--- config.mk ---
export PLATFORM = asap7
export DESIGN_NAME = qif_synapse_driver
export DESIGN_NICKNAME = d
export VERILOG_FILES = /design/src/rtl/qif_synapse_driver_pkg.sv /design/src/rtl/qif_synapse_driver_fifo.sv /design/src/rtl/qif_synapse_driver.sv
export SDC_FILE = /design/constraint.sdc
export NUM_CORES = 1
export LEC_CHECK = 0
export ABC_AREA = 1
export BUFFER_PORTS_ARGS = -buffer_cell BUFx2_ASAP7_75t_R
export CAP_MARGIN = 20
export CORE_MARGIN = 1.2
export CORE_UTILIZATION = 57
export CORNER = WC
export CTS_BUF_LIST = BUFx8_ASAP7_75t_R
export CTS_CLUSTER_DIAMETER = 10
export DETAILED_ROUTE_END_ITERATION = 8
export GPL_ROUTABILITY_DRIVEN = 0
export PLACE_DENSITY = 0.78
export SYNTH_ARGS = -nofsm -noshare
export SYNTH_HDL_FRONTEND = slang
export SYNTH_HIERARCHICAL = 1
export SYNTH_MINIMUM_KEEP_SIZE = 0
export SYNTH_SLANG_ARGS = --single-unit
export TNS_END_PERCENT = 1
--- constraint.sdc ---
# times in ps, capacitances in fF
create_clock -name clk -period 753 [get_ports clk]
set_clock_uncertainty 5 [all_clocks]
set_input_delay 225.9 -clock clk [delete_from_list [all_inputs] [get_ports clk]]
set_output_delay 225.9 -clock clk [all_outputs]
set_load 1 [all_outputs]
--- src/rtl/qif_synapse_driver_pkg.sv ---
// Shared types and limits for the QIF synaptic current path.
// The current type is shared with the neuron's I_syn input.
package qif_synapse_driver_pkg;

    localparam int ISYN_W = 8;

    typedef logic signed [ISYN_W-1:0] syn_val_t;

    localparam logic signed [ISYN_W:0] SAT_MAX = 9'sd127;
    localparam logic signed [ISYN_W:0] SAT_MIN = -9'sd128;

    typedef enum logic [1:0] {
        ST_EMPTY,
        ST_ACTIVE,
        ST_FULL
    } fifo_state_t;

    // Clamp a one-bit-wider signed sum back into the current range
    function automatic syn_val_t sat8(input logic signed [ISYN_W:0] v);
        if (v > SAT_MAX) begin
            return SAT_MAX[ISYN_W-1:0];
        end else if (v < SAT_MIN) begin
            return SAT_MIN[ISYN_W-1:0];
        end
        return v[ISYN_W-1:0];
    endfunction

endpackage

--- src/rtl/qif_synapse_driver_fifo.sv ---
// Small synchronous event FIFO; the EMPTY/ACTIVE/FULL control state
// directly provides the registered empty and full flags.
module syn_event_fifo
    import qif_synapse_driver_pkg::*;
#(
    parameter int WIDTH = 2,
    parameter int DEPTH = 4
) (
    input  logic                   clk,
    input  logic                   rst_n,
    input  logic                   push,
    input  logic [WIDTH-1:0]       push_data,
    input  logic                   pop,
    output logic [WIDTH-1:0]       head_data,
    output logic [$clog2(DEPTH):0] level,
    output logic                   full,
    output logic                   empty
);

    localparam int PTR_W = $clog2(DEPTH);
    localparam int LVL_W = PTR_W + 1;

    fifo_state_t      state;
    logic [PTR_W-1:0] wr_ptr;
    logic [PTR_W-1:0] rd_ptr;
    logic [WIDTH-1:0] mem [DEPTH];
    logic             do_push;
    logic             do_pop;

    assign full      = (state == ST_FULL);
    assign empty     = (state == ST_EMPTY);
    assign do_push   = push && !full;
    assign do_pop    = pop && !empty;
    assign head_data = mem[rd_ptr];

    always_ff @(posedge clk) begin
        if (do_push) begin
            mem[wr_ptr] <= push_data;
        end
    end

    // Pointers wrap naturally because DEPTH is a power of two
    always_ff @(posedge clk or posedge rst_n) begin
        if (rst_n) begin
            state  <= ST_EMPTY;
            level  <= '0;
            wr_ptr <= '0;
            rd_ptr <= '0;
        end else begin
            if (do_push) begin
                wr_ptr <= wr_ptr + PTR_W'(1);
            end
            if (do_pop) begin
                rd_ptr <= rd_ptr + PTR_W'(1);
            end
            case (state)
                ST_EMPTY: begin
                    if (do_push) begin
                        level <= LVL_W'(1);
                        state <= ST_ACTIVE;
                    end
                end
                ST_ACTIVE: begin
                    if (do_push && !do_pop) begin
                        level <= level + LVL_W'(1);
                        if (level == LVL_W'(DEPTH - 1)) begin
                            state <= ST_FULL;
                        end
                    end else if (do_pop && !do_push) begin
                        level <= level - LVL_W'(1);
                        if (level == LVL_W'(1)) begin
                            state <= ST_EMPTY;
                        end
                    end
                end
                ST_FULL: begin
                    if (do_pop) begin
                        level <= level - LVL_W'(1);
                        state <= ST_ACTIVE;
                    end
                end
                default: state <= ST_EMPTY;
            endcase
        end
    end

endmodule

--- src/rtl/qif_synapse_driver.sv ---
// Event-driven synaptic current source: buffered spike events are weighted
// and accumulated with saturation; each tick decays the current toward zero.
module qif_synapse_driver
    import qif_synapse_driver_pkg::*;
#(
    parameter int N_INPUTS    = 4,
    parameter int IDX_W       = 2,
    parameter int FIFO_DEPTH  = 4,
    parameter int DECAY_SHIFT = 2
) (
    input  logic                        clk,
    input  logic                        rst_n,
    input  logic                        tick,
    input  logic                        spike_valid,
    input  logic [IDX_W-1:0]            spike_idx,
    output logic                        spike_ready,
    input  logic                        w_we,
    input  logic [IDX_W-1:0]            w_addr,
    input  syn_val_t                    w_data,
    output syn_val_t                    i_syn,
    output logic [$clog2(FIFO_DEPTH):0] fifo_level
);

    syn_val_t                weight [N_INPUTS];
    logic [IDX_W-1:0]        head_idx;
    logic                    fifo_full;
    logic                    fifo_empty;
    logic                    push;
    logic                    pop;
    syn_val_t                head_weight;
    syn_val_t                decay_amt;
    syn_val_t                i_syn_next;
    logic signed [ISYN_W:0]  acc_sum;

    // Ticks take priority, so the FIFO only drains in non-tick cycles
    assign spike_ready = !rst_n && !fifo_full;
    assign push        = spike_valid && spike_ready;
    assign pop         = !tick && !fifo_empty;

    syn_event_fifo #(
        .WIDTH (IDX_W),
        .DEPTH (FIFO_DEPTH)
    ) u_fifo (
        .clk       (clk),
        .rst_n     (rst_n),
        .push      (push),
        .push_data (spike_idx),
        .pop       (pop),
        .head_data (head_idx),
        .level     (fifo_level),
        .full      (fifo_full),
        .empty     (fifo_empty)
    );

    // A write racing a pop of the same index is seen only from the next cycle
    always_ff @(posedge clk or posedge rst_n) begin
        if (rst_n) begin
            for (int i = 0; i < N_INPUTS; i++) begin
                weight[i] <= '0;
            end
        end else if (w_we) begin
            weight[w_addr] <= w_data;
        end
    end

    // Small positive values would stall under a pure shift, so force a -1 step
    always_comb begin
        head_weight = weight[head_idx];
        decay_amt   = i_syn >>> DECAY_SHIFT;
        acc_sum     = {i_syn[ISYN_W-1], i_syn} + {head_weight[ISYN_W-1], head_weight};
        i_syn_next  = i_syn;
        if (tick) begin
            if (!i_syn[ISYN_W-1] && (i_syn != '0) && (decay_amt == '0)) begin
                i_syn_next = i_syn - ISYN_W'(1);
            end else begin
                i_syn_next = i_syn - decay_amt;
            end
        end else if (!fifo_empty) begin
            i_syn_next = sat8(acc_sum);
        end
    end

    always_ff @(posedge clk or posedge rst_n) begin
        if (rst_n) begin
            i_syn <= '0;
        end else begin
            i_syn <= i_syn_next;
        end
    end

endmodule

==> qor_table.md, run 1 <==
| Group | Item | This run |
|:---|:---|:---|
| floorplan | Num rows | 38 |
| final layout | Final layout net count | 636 |
| placed design | Half-perimeter wire length of the detailed placement result | 875 um |
| final layout | Count of antenna diodes in the layout | 0 |
| timing | Final number of hold-violating endpoints | 0 |
| setup path | Req. time, crit path | 794 ps |
| synth | Syn Inst Count | 505 |
| detailed routing | Routed length on M3 | 548 um |
| min path | Worst hold path type | register to register |
| job | Number of max-cap violations | 0 |
| synth | Leading post-synthesis cells by instance count | NAND2x1 (65), INVx1 (63), NOR2x1 (55) |
| floorplan | Total die area | 169 um2 |
| grt | Largest net degree at the start of global routing | 33 |
| floorplan | Die height | 13.0 um |
| detailed routing | Via count normalized by instance count | 6.26 |
| timing | Final Cycle Share | 1.04 |
| detailed routing | M2 routed wirelength after detailed routing | 429 um |
| synth | Number of synthesized register bits | 57 |
| grt | Global-route total usage across every layer | 0.0858 |
| timing | Final-layout setup total negative slack | -182 ps |
| floorplan | Floorplan die width | 13.0 um |
| floorplan | Starting Density | 0.592 |
| cts | Max H-tree Level | 3 |
| cts | CTS tree | done |
| cts | Clock Path Buffers | 2 |
| grt | Global-route wire length before repair | 1.90 mm |
| detailed routing | Amount of wire on M4 after detailed routing | 89 um |
| cts | Cts bufs inserted | 9 |
| cts | CTS root buf | BUFx8 |
| setup path | Crit path arrival time | 823 ps |
| timing | Setup repair after global routing missed its margin | true |
| detailed routing | Remaining antenna violation count | 0 |
| synth | Post-synthesis instance area | 64.0 um2 |
| grt | Number of global-route vias before repair | 4,267 |
| synth | Post-synthesis area per instance | 0.127 um2 |
| grt | Leftover overflow at the end of global routing | 0 |
| timing | Worst setup margin | -29.1 ps |
| final layout | Layout overhead on the synthesized area | 14.9% |
| placed design | Cell Count Post-Placement | 670 |
| setup path | Critical path capture point type | register |
| cts | Clock sinks | 57 |
| timing | Number of slew-limit violations in the final report | 0 |
| synth | Async S/R FF share, synth | 0.860 |
| detailed routing | Number of design rule violations left after detail routing | 0 |
| synth | Synth Warn # | 33 |
| synth | Leading register cell type out of synthesis | DFFASRHQNx1 |
| detailed routing | Starting DRT DRC Count | 97 |
| synth | Count leader, synth | NAND2x1 |
| synth | Yosys top cell area share | 0.290 |
| timing | Headroom to the max-slew limit | 0.279 |
| placed design | Number of buffers added on ports | 28 |
| outcome | Outcome | complete, but fails checks |
| synth | Share of synthesized area occupied by flip-flops and latches | 0.327 |
| floorplan | Number of ports placed on the die boundary | 29 |
| setup path | Worst Setup Start Kind | register |
| synth | Synth area leaders | DFFASRHQNx1 (29%), NAND2x1 (8.9%), AOI21x1 (7.8%), NOR2x1 (7.5%), AO21x1 (7.4%) |
| detailed routing | Vias post-DR | 4,350 |
| setup path | Kind of critical path | register to register |
| detailed routing | Total wire length after detailed routing | 1.09 mm |
| synth | Cell type contributing the most total cell area after synthesis | DFFASRHQNx1 |
| detailed routing | Detailed-router iteration count before antenna repair | 2 |
| synth | Count of different cell masters after synthesis | 36 |
| cts | Skew-Pair Late Insertion Delay | 75 ps |
| floorplan | Std-Cell Core Area | 108 um2 |
| timing | Worst-margin pin slew | 231 ps |
| final layout | Number of cells in the finished layout apart from fillers | 695 |
| detailed routing | Routed length per placed instance | 1.57 um |
| final layout | Filler instances | 580 |
| setup path | CP max FO | 8 |
| timing | Maximum clock rate | 1280 MHz |
| cts | Worst-path clk slew | 21 ps |
| timing | Final setup violation count | 7 |
| outcome | Violated checks | setup timing |
| timing | Fin crit period | 782 ps |
| final layout | Share of cells above drive strength 1 | 0.283 |
-- worst paths after layout --
check	from	endpoint	slack (ps)	depth (start not counted)
worst max-delay path	u_fifo/rd_ptr[0]	i_syn[4]	-29	19
worst min-delay path	u_fifo/mem[1][0]	u_fifo/mem[1][0]	96	2
worst max register to register	u_fifo/rd_ptr[0]	i_syn[4]	-29	19
worst min register to register	u_fifo/mem[1][0]	u_fifo/mem[1][0]	96	2
max in group asynchronous	rst_n	weight[9]	396	3
min in group asynchronous	rst_n	u_fifo/state[0]	185	2
-- per-layer routing --
layer | part of all wire | track usage | vias to the layer above
M2 | 0.39 | 0.203 | 2356
M5 | 0.022 | 0.0196 | 0
M7 | 0 | 0 | -
M4 | 0.082 | 0.0234 | 26
M3 | 0.50 | 0.172 | 219
M1 | - | - | 1749
M6 | 0 | 0 | 0
-- what timing repair did --
| item | in CTS | in global routing |
|---|---|---|
| cloned | 2 | 0 |
| endpoints found under the setup margin | 7 | 7 |
| setup buffers | 6 | 1 |
| hold buffers | 0 | 0 |
| resized for setup | 3 | 1 |
| hold endpoints to repair | 0 | 0 |
| pin swaps | 10 | 3 |
-- cells in the final DEF (no fill, tap or decap), types with 2 or more instances in the layout --
master        n
AND2x2        8
AND3x1       12
AO21x1       54
AOI211x1      2
AOI21x1      43
BUFx2        72
BUFx3         3
BUFx6f        3
BUFx8         9
DFFASRHQNx1  49
DFFHQNx1      8
FAx1          5
INVx1        61
INVx2        12
INVx3         3
INVx4         2
INVx5         3
NAND2x1      65
NAND2x2       4
NAND3x1       6
NOR2x1       54
NOR2x2       13
OA21x2       18
OAI21x1      29
OR2x2         3
OR3x1         3
TIEHIx1      49
XNOR2x2       7
XOR2x2       11
-- state kept, by name (all words and copies together), names as in the netlist --
signal / count
i_syn: 8
u_fifo/level: 3
u_fifo/mem: 8
u_fifo/rd_ptr: 2
u_fifo/state: 2
u_fifo/wr_ptr: 2
weight: 32
-- worst max-delay path: stages (launching register included) --
cell	delay (ps)
DFFASRHQNx1	93
BUFx3	38
AO21x1	33
AO21x1	35
NAND2x1	28
BUFx6f	45
INVx11	18
BUFx3	31
AOI21x1	19
NAND2x1	26
NAND3x1	32
OAI21x1	25
OAI21x1	28
AOI21x1	25
INVx1	22
FAx1	93
XNOR2x2	77
AOI21x1	21
AO21x1	28
AO21x1	26
-- through the flow --
step	worst slack, ps	instance area, um2	hold slack [ps]	util
finish	-29.1	73.5	96.1	0.681
global route	-68.7	73.5	98.4	0.681
detailed placement	-57.7	70.5	94.6	0.653
global placement	-32.1	70.5	95.6	0.653
floorplan	-49.6	66.0	89.0	-
CTS	-38.8	73.4	95.8	0.679
-- area by class of cell --
class,instances,area (um2),area share
Sequential cell,57,20.9,0.284
Clock inverter,7,0.554,0.00753
Tap cell,76,2.22,0.0301
Timing Repair Buffer,78,5.95,0.0809
Multi-Input combinational cell,344,36.5,0.496
Timing Repair inverter,1,0.102,0.00139
Tie cell,49,2.14,0.0291
Clock buffer,9,1.57,0.0214
Inverter,74,3.60,0.0490
-- logic make-up after synthesis --
logic type,count (synthesis),share of synthesized area
xor gates and xnor gates,19,0.0479
DFF,57,0.327
buffers and inverters,102,0.102
and+or+nand+nor,170,0.258
AOI/OAI and AO/OA,149,0.245
other,2,0.00137
adders and majority gates,6,0.0180
Power of run 1 is not shown: default switching activity piles up to over one toggle a cycle in this logic, so the estimate is an artifact.
==> run 2: changes to the inputs <==
--- a/config.mk
+++ b/config.mk
@@ -8,14 +8,14 @@
 export ABC_AREA = 1
 export BUFFER_PORTS_ARGS = -buffer_cell BUFx2_ASAP7_75t_R
 export CAP_MARGIN = 20
+export CORE_ASPECT_RATIO = 0.5
 export CORE_MARGIN = 1.2
-export CORE_UTILIZATION = 57
+export CORE_UTILIZATION = 56
 export CORNER = WC
-export CTS_BUF_LIST = BUFx8_ASAP7_75t_R
 export CTS_CLUSTER_DIAMETER = 10
 export DETAILED_ROUTE_END_ITERATION = 8
 export GPL_ROUTABILITY_DRIVEN = 0
-export PLACE_DENSITY = 0.78
+export PLACE_DENSITY = 0.77
 export SYNTH_ARGS = -nofsm -noshare
 export SYNTH_HDL_FRONTEND = slang
 export SYNTH_HIERARCHICAL = 1
==> run 2 against run 1 <==
  * The flow still finishes with violations (setup timing)
  * Design area rose by 1.2%
  * Core utilization fell by 0.30 points
  * Die area rose by 3.3%
  * Flip-flop and latch count did not move
  * Sequential share of layout area fell by 0.34 points
  * Hold slack got worse by 2.0 ps
  * Routed wire length rose by 5.4%
  * Fmax rose by 0.68%
  * Via count rose by 3.3%
==> qor_table.md, run 2 (synthesized netlist as in run 1, its figures left out) <==
| Group | Item | This run | Delta |
|:---|:---|:---|:---|
| detailed routing | Starting DRT DRC Count | 89 | -8.2% |
| outcome | Violated checks | setup timing |  |
| cts | Skew-Pair Late Insertion Delay | 93 ps | +18 ps |
| final layout | Top reg by flops | weight |  |
| timing | Headroom to the max-slew limit | 0.270 | -0.00865 |
| grt | Global-route total usage across every layer | 0.0845 | -0.00132 |
| grt | Leftover overflow at the end of global routing | 0 | unchanged |
| setup path | Crit path top cell by count | AO21x1 |  |
| timing | Final-layout setup total negative slack | -125 ps | +57.1 ps |
| min path | Hold Path Stages | 2 | unchanged |
| detailed routing | Routed length per placed instance | 1.69 um | +7.7% |
| floorplan | Number of ports placed on the die boundary | 29 | unchanged |
| final layout | Top Registers | weight (32), i_syn (8), u_fifo/mem (8) |  |
| timing | Final setup violation count | 7 | unchanged |
| final layout | Most common cell after layout, fill and taps aside | BUFx2 |  |
| detailed routing | Via count normalized by instance count | 6.61 | +5.6% |
| setup path | Slowest cell delay on critical path | 106 ps | +13 ps |
| final layout | Layout overhead on the synthesized area | 16.3% |  |
| setup path | Kind of critical path | register to register |  |
| setup path | Length in cells of the worst reg-to-reg path | 20 | +1 |
| cts | CTS tree | done |  |
| min path | Hold Startpoint | u_fifo/mem[1][0] |  |
| timing | Fin crit period | 777 ps | -5.30 ps |
| final layout | Post-layout utilization of the core | 0.678 | -0.00302 |
| floorplan | Total die area | 174 um2 | +3.3% |
| final layout | Final layout net count | 643 | +1.1% |
| cts | Worst-path clk slew | 34 ps | +13 ps |
| cts | Max H-tree Level | 3 | unchanged |
| floorplan | Starting Density | 0.583 | -0.00967 |
| grt | Number of global-route vias before repair | 4,097 | -4.0% |
| detailed routing | Total wire length after detailed routing | 1.15 mm | +5.4% |
| min path | Worst min-delay path endpoint | u_fifo/mem[1][0] |  |
| setup path | Critical path capture point type | register |  |
| setup path | Capture instance of the worst register-to-register path | i_syn[4] |  |
| timing | Final Cycle Share | 1.03 | -0.00704 |
| detailed routing | Remaining antenna violation count | 0 | unchanged |
| detailed routing | Vias post-DR | 4,493 | +3.3% |
| detailed routing | Detailed-router iteration count before antenna repair | 3 | +1 |
| timing | Setup repair after global routing missed its margin | true |  |
| final layout | Count of antenna diodes in the layout | 0 | unchanged |
| timing | Maximum clock rate | 1290 MHz | +0.68% |
| cts | Clock sinks | 57 | unchanged |
| job | Number of max-cap violations | 0 | unchanged |
| cts | Clock Path Buffers | 2 | unchanged |
| setup path | CP max FO | 7 | -1 |
| min path | Worst hold path type | register to register |  |
| final layout | Flip-flop count of the largest register after layout | 32 | unchanged |
| floorplan | Floorplan die width | 17.5 um | +35% |
| timing | Worst setup margin | -23.8 ps | +5.30 ps |
| floorplan | Die height | 9.96 um | -23% |
| cts | CTS root buf | BUFx4 |  |
| setup path | Critical register-to-register path startpoint | u_fifo/rd_ptr[1] |  |
| grt | Largest net degree at the start of global routing | 31 | -6.1% |
| setup path | Req. time, crit path | 814 ps | +20 ps |
| timing | Worst-margin pin slew | 233 ps | +2.77 ps |
| setup path | Crit path buffers/inverters | 6 | +1 |
| floorplan | Std-Cell Core Area | 110 um2 | +1.7% |
| cts | Cts bufs inserted | 9 | unchanged |
| detailed routing | Number of design rule violations left after detail routing | 0 | unchanged |
| setup path | Cell type of the slowest stage on the worst timing path | DFFASRHQNx1 |  |
| setup path | Cell Chain, Critical Path | INVx2 -> AO21x1 -> AO21x1 -> NAND2x1 -> BUFx6f -> BUFx6f -> NAND2x2 -> AO21x1 -> AOI21x1 -> BUFx3 -> AOI21x1 -> OAI21x1 -> AOI21x1 -> INVx2 -> FAx1 -> BUFx3 -> XNOR2x2 -> AOI21x1 -> AO21x1 -> AO21x1 |  |
| setup path | Critical path's top delay family | compound AO/OA/AOI/OAI gates |  |
| outcome | Outcome | complete, but fails checks |  |
| final layout | Share of cells above drive strength 1 | 0.297 | +0.0144 |
| timing | Number of slew-limit violations in the final report | 0 | unchanged |
| setup path | Crit path arrival time | 837 ps | +15 ps |
| setup path | Worst Setup Start Kind | register |  |
| setup path | Slack of the worst reg-to-reg path | -24 ps | +5 ps |
| final layout | Highest-count cells in the layout ignoring fill and taps | BUFx2 (73), NAND2x1 (61), INVx1 (60), NOR2x1 (55), AO21x1 (54) |  |
| grt | Global-route wire length before repair | 1.91 mm | +0.79% |
| placed design | Half-perimeter wire length of the detailed placement result | 870 um | -0.55% |
| timing | Final number of hold-violating endpoints | 0 | unchanged |
| floorplan | Num rows | 27 | -29% |
| placed design | Number of buffers added on ports | 28 | unchanged |
[run 2: worst min-delay path, stage by stage (launching register included)]
cell and delay, ps:
DFFHQNx1 83, NAND2x1 16, OA21x2 24
[run 2: timing repair]
action,in CTS,in global routing
hold buffers,0,0
setup buffers,5,2
gates resized for setup,15,3
pin swaps,17,6
setup endpoints to repair,7,7
gates cloned,4,0
[run 2: metal layers]
metal	global-route usage	routed length [um]	up-vias
M1	-	-	1763
M2	0.208	467	2488
M3	0.158	539	219
M4	0.0267	116	23
M5	0.0194	27	0
M6	0	0	0
M7	0	0	-
[run 2: final cells by class]
type | count | area (um2)
Timing Repair inverter | 2 | 0.146
Multi-Input combinational cell | 344 | 36.7
Tie cell | 49 | 2.14
Timing Repair Buffer | 84 | 6.58
Fill cell | 581 | 35.4
Clock buffer | 14 | 2.61
Sequential cell | 57 | 20.9
Clock inverter | 2 | 0.190
Tap cell | 54 | 1.57
Inverter | 74 | 3.62
[run 2: through the flow]
step                      hold slack [ps]  cell area (um2)  setup slack (ps)  std cells
after CTS                            94.6             74.2             -25.2        678
after global placement               93.8             70.2             -28.5        653
after floorplan                      89.0             66.0             -49.6        552
after global routing                 95.5             74.4             -54.7        680
final                                94.0             74.4             -23.8        680
after detailed placement             91.6             70.2             -48.6        653
[run 2: worst max path at each step]
stage / startpoint / end / cells after the start
4_1_cts: u_fifo/rd_ptr[1] / i_syn[1] / 20
5_1_grt: u_fifo/rd_ptr[1] / i_syn[1] / 20
3_5_place_dp: u_fifo/rd_ptr[1] / i_syn[1] / 19
6_report: u_fifo/rd_ptr[1] / i_syn[4] / 20
2_1_floorplan: u_fifo/rd_ptr[1] / i_syn[0] / 20
3_3_place_gp: u_fifo/rd_ptr[1] / i_syn[0] / 19
Power of run 2 is left out for the same reason.
